<file path="config.mk">
export PLATFORM = ihp-sg13g2
export DESIGN_NAME = pack64_arbiter
export DESIGN_NICKNAME = d
export VERILOG_FILES = /design/src/rtl/pack64_arb_pkg.sv /design/src/rtl/pack64_arbiter_packer.sv /design/src/rtl/pack64_arbiter.sv
export SDC_FILE = /design/constraint.sdc
export NUM_CORES = 1
export LEC_CHECK = 0
export BUFFER_PORTS_ARGS = -buffer_cell sg13g2_buf_2
export CAP_MARGIN = 0
export CORE_ASPECT_RATIO = 1.1
export CORE_MARGIN = 20
export CORE_UTILIZATION = 52
export CTS_CLUSTER_DIAMETER = 50
export DETAILED_ROUTE_END_ITERATION = 10
export PLACE_DENSITY_LB_ADDON = 0.05
export SETUP_SLACK_MARGIN = 0.05
export SYNTH_ARGS = -nofsm -noshare
export SYNTH_HDL_FRONTEND = slang
export SYNTH_SLANG_ARGS = --single-unit
</file>
<file path="constraint.sdc">
create_clock -name iClk -period 1.42 [get_ports iClk]
set_input_delay 0.071 -clock iClk [delete_from_list [all_inputs] [get_ports iClk]]
set_output_delay 0.071 -clock iClk [all_outputs]
set_load 0.01 [all_outputs]
</file>
<file path="src/rtl/pack64_arb_pkg.sv">
// Shared constants, FSM state type and round-robin selection for pack64_arbiter.
package pack64_arb_pkg;

  localparam int unsigned DATA_IN_W  = 32;
  localparam int unsigned DATA_OUT_W = 64;
  localparam int unsigned MAX_SRC    = 8;

  typedef enum logic [1:0] {
    IDLE,
    LOW,
    HIGH
  } state_t;

  // Round-robin winner: scan from ptr+1 (mod num_src) upward and return the
  // first requesting index. Returns 0 when nothing requests.
  function automatic int unsigned rr_winner(
    input logic [MAX_SRC-1:0] req,
    input int unsigned        ptr,
    input int unsigned        num_src
  );
    int unsigned win;
    int unsigned idx;
    logic        found;
    win   = 0;
    found = 1'b0;
    for (int unsigned k = 1; k <= MAX_SRC; k++) begin
      idx = (ptr + k) % num_src;
      if (!found && (k <= num_src) && req[idx[2:0]]) begin
        win   = idx;
        found = 1'b1;
      end
    end
    return win;
  endfunction

endpackage

</file>
<file path="src/rtl/pack64_arbiter_packer.sv">
// word_pair_packer: captures the low half of a pair, then assembles the 64-bit
// word with its source tag and raises a one-cycle ready pulse.
module word_pair_packer
  import pack64_arb_pkg::*;
#(
  parameter int ID_W = 2
) (
  input  logic                  clk,
  input  logic                  reset_n,
  input  logic                  load_low,
  input  logic                  load_high,
  input  logic [ID_W-1:0]       id,
  input  logic [DATA_IN_W-1:0]  word,
  output logic [DATA_OUT_W-1:0] data_out,
  output logic [ID_W-1:0]       src_id,
  output logic                  output_ready
);

  logic [DATA_IN_W-1:0] low_q;

  // The high half is written straight into the output register together with
  // the held low half, so the output word only changes on a completed pair.
  always_ff @(posedge clk) begin
    if (!reset_n) begin
      low_q        <= '0;
      data_out     <= '0;
      src_id       <= '0;
      output_ready <= 1'b0;
    end else begin
      output_ready <= load_high;
      if (load_low) begin
        low_q <= word;
      end
      if (load_high) begin
        data_out <= {word, low_q};
        src_id   <= id;
      end
    end
  end

endmodule

</file>
<file path="src/rtl/pack64_arbiter.sv">
// pack64_arbiter: round-robin shares one 32->64 bit word-pair packer among
// NUM_SRC producers, locking the grant for PAIRS_PER_GRANT packed words.
// Optional build macro PACK64_ARB_SRC0_PRIO_EN gives source 0 absolute
// priority at arbitration time.
module pack64_arbiter
  import pack64_arb_pkg::*;
#(
  parameter int NUM_SRC         = 4,
  parameter int PAIRS_PER_GRANT = 1,
  parameter int ID_W            = $clog2(NUM_SRC)
) (
  input  logic                           iClk,
  input  logic                           iReset_n,
  input  logic [NUM_SRC-1:0]             iReq,
  input  logic [NUM_SRC*DATA_IN_W-1:0]   iData,
  input  logic                           iStall,
  output logic [NUM_SRC-1:0]             oAck,
  output logic                           oOutput_ready,
  output logic [DATA_OUT_W-1:0]          oData_out,
  output logic [ID_W-1:0]                oSrc_id,
  output logic                           oBusy
);

  localparam int CNT_W = $clog2(PAIRS_PER_GRANT + 1);

  state_t               state;
  logic [ID_W-1:0]      owner;
  logic [ID_W-1:0]      ptr;
  logic [CNT_W-1:0]     cnt;
  logic [ID_W-1:0]      winner;
  logic [MAX_SRC-1:0]   req_ext;
  logic [NUM_SRC-1:0]   ack;
  logic                 xfer;
  logic                 load_low;
  logic                 load_high;
  logic [DATA_IN_W-1:0] word;

  // Arbitration candidate for the IDLE state.
  always_comb begin
    req_ext                = '0;
    req_ext[NUM_SRC-1:0]   = iReq;
    winner = ID_W'(rr_winner(req_ext, 32'(ptr), NUM_SRC));
`ifdef PACK64_ARB_SRC0_PRIO_EN
    if (iReq[0]) begin
      winner = '0;
    end
`endif
  end

  // Only the current owner can be acknowledged, and only outside IDLE.
  always_comb begin
    ack = '0;
    if (((state == LOW) || (state == HIGH)) && !iStall) begin
      ack[owner] = iReq[owner];
    end
  end

  assign oAck      = ack;
  assign xfer      = |ack;
  assign load_low  = xfer && (state == LOW);
  assign load_high = xfer && (state == HIGH);
  assign word      = iData[32'(owner)*DATA_IN_W +: DATA_IN_W];
  assign oBusy     = (state != IDLE);

  // Grant FSM: arbitrate, then collect PAIRS_PER_GRANT low/high pairs.
  always_ff @(posedge iClk) begin
    if (!iReset_n) begin
      state <= IDLE;
      owner <= '0;
      cnt   <= '0;
      ptr   <= ID_W'(NUM_SRC - 1);
    end else if (!iStall) begin
      unique case (state)
        IDLE: begin
          if (|iReq) begin
            owner <= winner;
            cnt   <= CNT_W'(PAIRS_PER_GRANT);
            state <= LOW;
          end
        end
        LOW: begin
          if (xfer) begin
            state <= HIGH;
          end
        end
        HIGH: begin
          if (xfer) begin
            if (cnt != '0) begin
              cnt <= cnt - CNT_W'(1);
            end
            // cnt is tested before its decrement takes effect
            if (cnt > CNT_W'(1)) begin
              state <= LOW;
            end else begin
              state <= IDLE;
              ptr   <= owner;
            end
          end
        end
        default: state <= IDLE;
      endcase
    end
  end

  word_pair_packer #(
    .ID_W(ID_W)
  ) u_packer (
    .clk          (iClk),
    .reset_n      (iReset_n),
    .load_low     (load_low),
    .load_high    (load_high),
    .id           (owner),
    .word         (word),
    .data_out     (oData_out),
    .src_id       (oSrc_id),
    .output_ready (oOutput_ready)
  );

endmodule
</file>
==> out/metrics.cfg <==
[layout]
finalNetCount=958
fill_cells=887
final_util_pct=70.4
area_growth_pct=32.4
drive_above_1_share_pct=28.6
diodes=0
final_area_um2=13400
stdcell_count=828

[pwr]
sw_frac_of_total_pct=15.7
p_leak_nw=445
p_int_mw=6.09
vdd_drop_max_mv=6.64
clock_power_share_pct=35.1
total_power_mw=7.22
pwr-share-seq_pct=56.6
p_sw_mw=1.13
power.density_nw_per_um2=538
combPwrFrac_pct=8.3

[yosys]
avgSynthCellArea_um2=21.3
synth_cells=476
syn-cell-area_um2=10100
ys_ff_latch=105
ys_top_cells_by_area=dfrbpq_1 51%, mux4_1 12%, mux2_1 9.7%
synth.yosys.warnings=1
post-synth-top-area-cell=dfrbpq_1
seq_area_frac_synth_pct=50.8
yosysUniqueCellTypes=25
synth_top_area_share_pct=50.8

[timing]
fmax_mhz=774
tightest_slew_ns=0.355
maxSlewHeadroom_pct=85.8
skew_ns=0.0108
rsz0062_at_grt=false
drv_fanout=1
fin_crit_sh_pct=91.0
tns_ns=0
slew_viol_final=0
setup_viol=0
hold_violations=0
period_needed_ns=1.29

[floorplanning]
start_util_pct=53.2
num_rows=38
die_area_um2=32200
die_w_um=173
tap_cells=0
fp.coreArea_um2=19000
die_h_um=186
ios=207

[clock_tree]
cts_made_buffers=17
htree_levels=4
clk_latency_ns=0.30
root_buffer=buf_8
cts.sinks=105
cts_tree=done
clockBufferDepth=2
cts_setup_buffers=0
clkTransAtPathRegs_ns=0.03

[outcome]
outcome=finished with violations
failed_checks=max-fanout violations

[setup_path]
cp-start-kind=flip-flop
crit_arrival_ns=1.47
r2r_slack_ns=0.13
worstPathMaxFanout=8
worstSetupEndpointType=flip-flop
critical_path_class=flip-flop to flip-flop
crit_required_ns=1.60

[grt]
antenna_found_initial=0
grt_pass1_vias=4675
grt_use_total_pct=9.24
grt_pass1_wl_um=33500
grt_overflow=0
grt_start_max_net_pins=17

[route]
drt_iter0_markers=233
via_per_inst=5.24
wl_metal3_um=9200
drc=0
num_vias=4338
first_pass_iters=4
metal2_length_um=12600
dr_wl_metal4_um=260
ant_nets=0
wl_um=22100
wl_per_cell_um=26.7

[placed_design]
place_congestion=0.603
post-place-cells=803
postPlaceCellArea_um2=12600
port_buffers=206
dp.final_hpwl_um=18600

[hold_path]
hold_class=input port to flip-flop

[run]
cap_violations=0

==> power by group through the flow <==
stage	Sequential [mW]	Clock [mW]	Combinational, mW
2_1_floorplan	4.12	0	0.389
3_3_place_gp	4.12	0	0.573
3_5_place_dp	4.12	0	0.589
4_1_cts	4.08	2.58	0.594
5_1_grt	4.09	2.69	0.649
6_report	4.08	2.53	0.597
==> routing by layer <==
layer | GRT usage, % | vias up | share of wire, %
Metal5 | 0 | - | 0
Metal4 | 0 | 0 | 1.2
Metal3 | 13.8 | 42 | 42
Metal2 | 24.7 | 1932 | 57
Metal1 | - | 2364 | -
==> metrics by stage <==
step | setup slack (ns) | hold slack [ns]
floorplan | 0.292 | 0.238
CTS | 0.0843 | 0.0644
detailed placement | 0.116 | 0.291
finish | 0.128 | 0.0795
global route | 0.0505 | 0.0881
global placement | 0.120 | 0.284
==> layout by cell type, fill, tap and decap left out, types with 16 or more instances in the layout <==
master	netlist	final
mux4_1	33	33
nand2b_1	49	49
buf_2	13	217
mux2_1	54	54
buf_16	5	16
a21oi_1	53	53
dfrbpq_1	105	105
buf_1	15	47
tiehi	1	105
and2_1	52	52
nand2_1	47	47
==> synth_stat cells <==
library cell	n
and4_1	2
buf_2	13
and3_1	3
nor2_1	7
mux2_1	54
nand3_1	5
nand2b_1	49
nor4_1	3
a21oi_1	53
dfrbpq_1	105
buf_1	15
and2_1	52
buf_16	5
inv_1	3
or2_1	4
xnor2_1	1
buf_8	3
nor3_1	1
nand4_1	2
tiehi	1
nand2_1	47
nor2b_1	1
o21ai_1	6
buf_4	8
mux4_1	33
==> worst paths after layout <==
path | depth (start not counted) | start | endpoint
worst max-delay path | 5 | owner[1]$_SDFFE_PN0P_ | u_packer.data_out[39]$_SDFFE_PN0P_
worst min-delay path | 3 | iStall | state[0]$_SDFFE_PN0P_
worst max register to register | 5 | owner[1]$_SDFFE_PN0P_ | u_packer.data_out[39]$_SDFFE_PN0P_
worst min register to register | 2 | u_packer.low_q[26]$_SDFFE_PN0P_ | u_packer.low_q[26]$_SDFFE_PN0P_
==> cell type report <==
type | instances | area [um^2] | share of cell area, %
inverter | 3 | 16.3 | 0.122
clock buffer | 17 | 749 | 5.59
sequential | 105 | 5140 | 38.4
clock inverter | 7 | 38.1 | 0.284
multi-input combinational | 323 | 4320 | 32.2
timing repair buffer | 268 | 2380 | 17.7
tie | 105 | 762 | 5.68
==> worst max-delay path, cell delays in order (launching register included) <==
cell and delay, ns:
dfrbpq_1 0.22, buf_2 0.20, buf_2 0.26, mux4_1 0.30, mux2_1 0.12, and2_1 0.07
==> repair_timing <==
action                                  in CTS  in global routing
hold endpoints to repair                     3                  0
gates resized for setup                      0                  1
endpoints found under the setup margin       0                  3
hold buffers                                 1                  0
==> flip-flops by register name, summed over array words and instances, names as in the netlist <==
signal / cells
u_packer.low_q: 32
state: 2
u_packer.data_out: 64
u_packer.src_id: 2
ptr: 2
u_packer.output_ready: 1
owner: 2
==> kinds of logic (layout without fill, tap and decap cells) <==
logic type,count (synthesis),count (layout),synth area share (%)
AOI/OAI and AO/OA,59,59,5.29
xor gates and xnor gates,1,1,0.143
buffers and inverters,47,295,6.49
DFF,105,105,50.8
muxes,87,87,22.1
other,1,105,0.0717
and+or+nand+nor,176,176,15.1
Power figures use the tool's default switching activity.
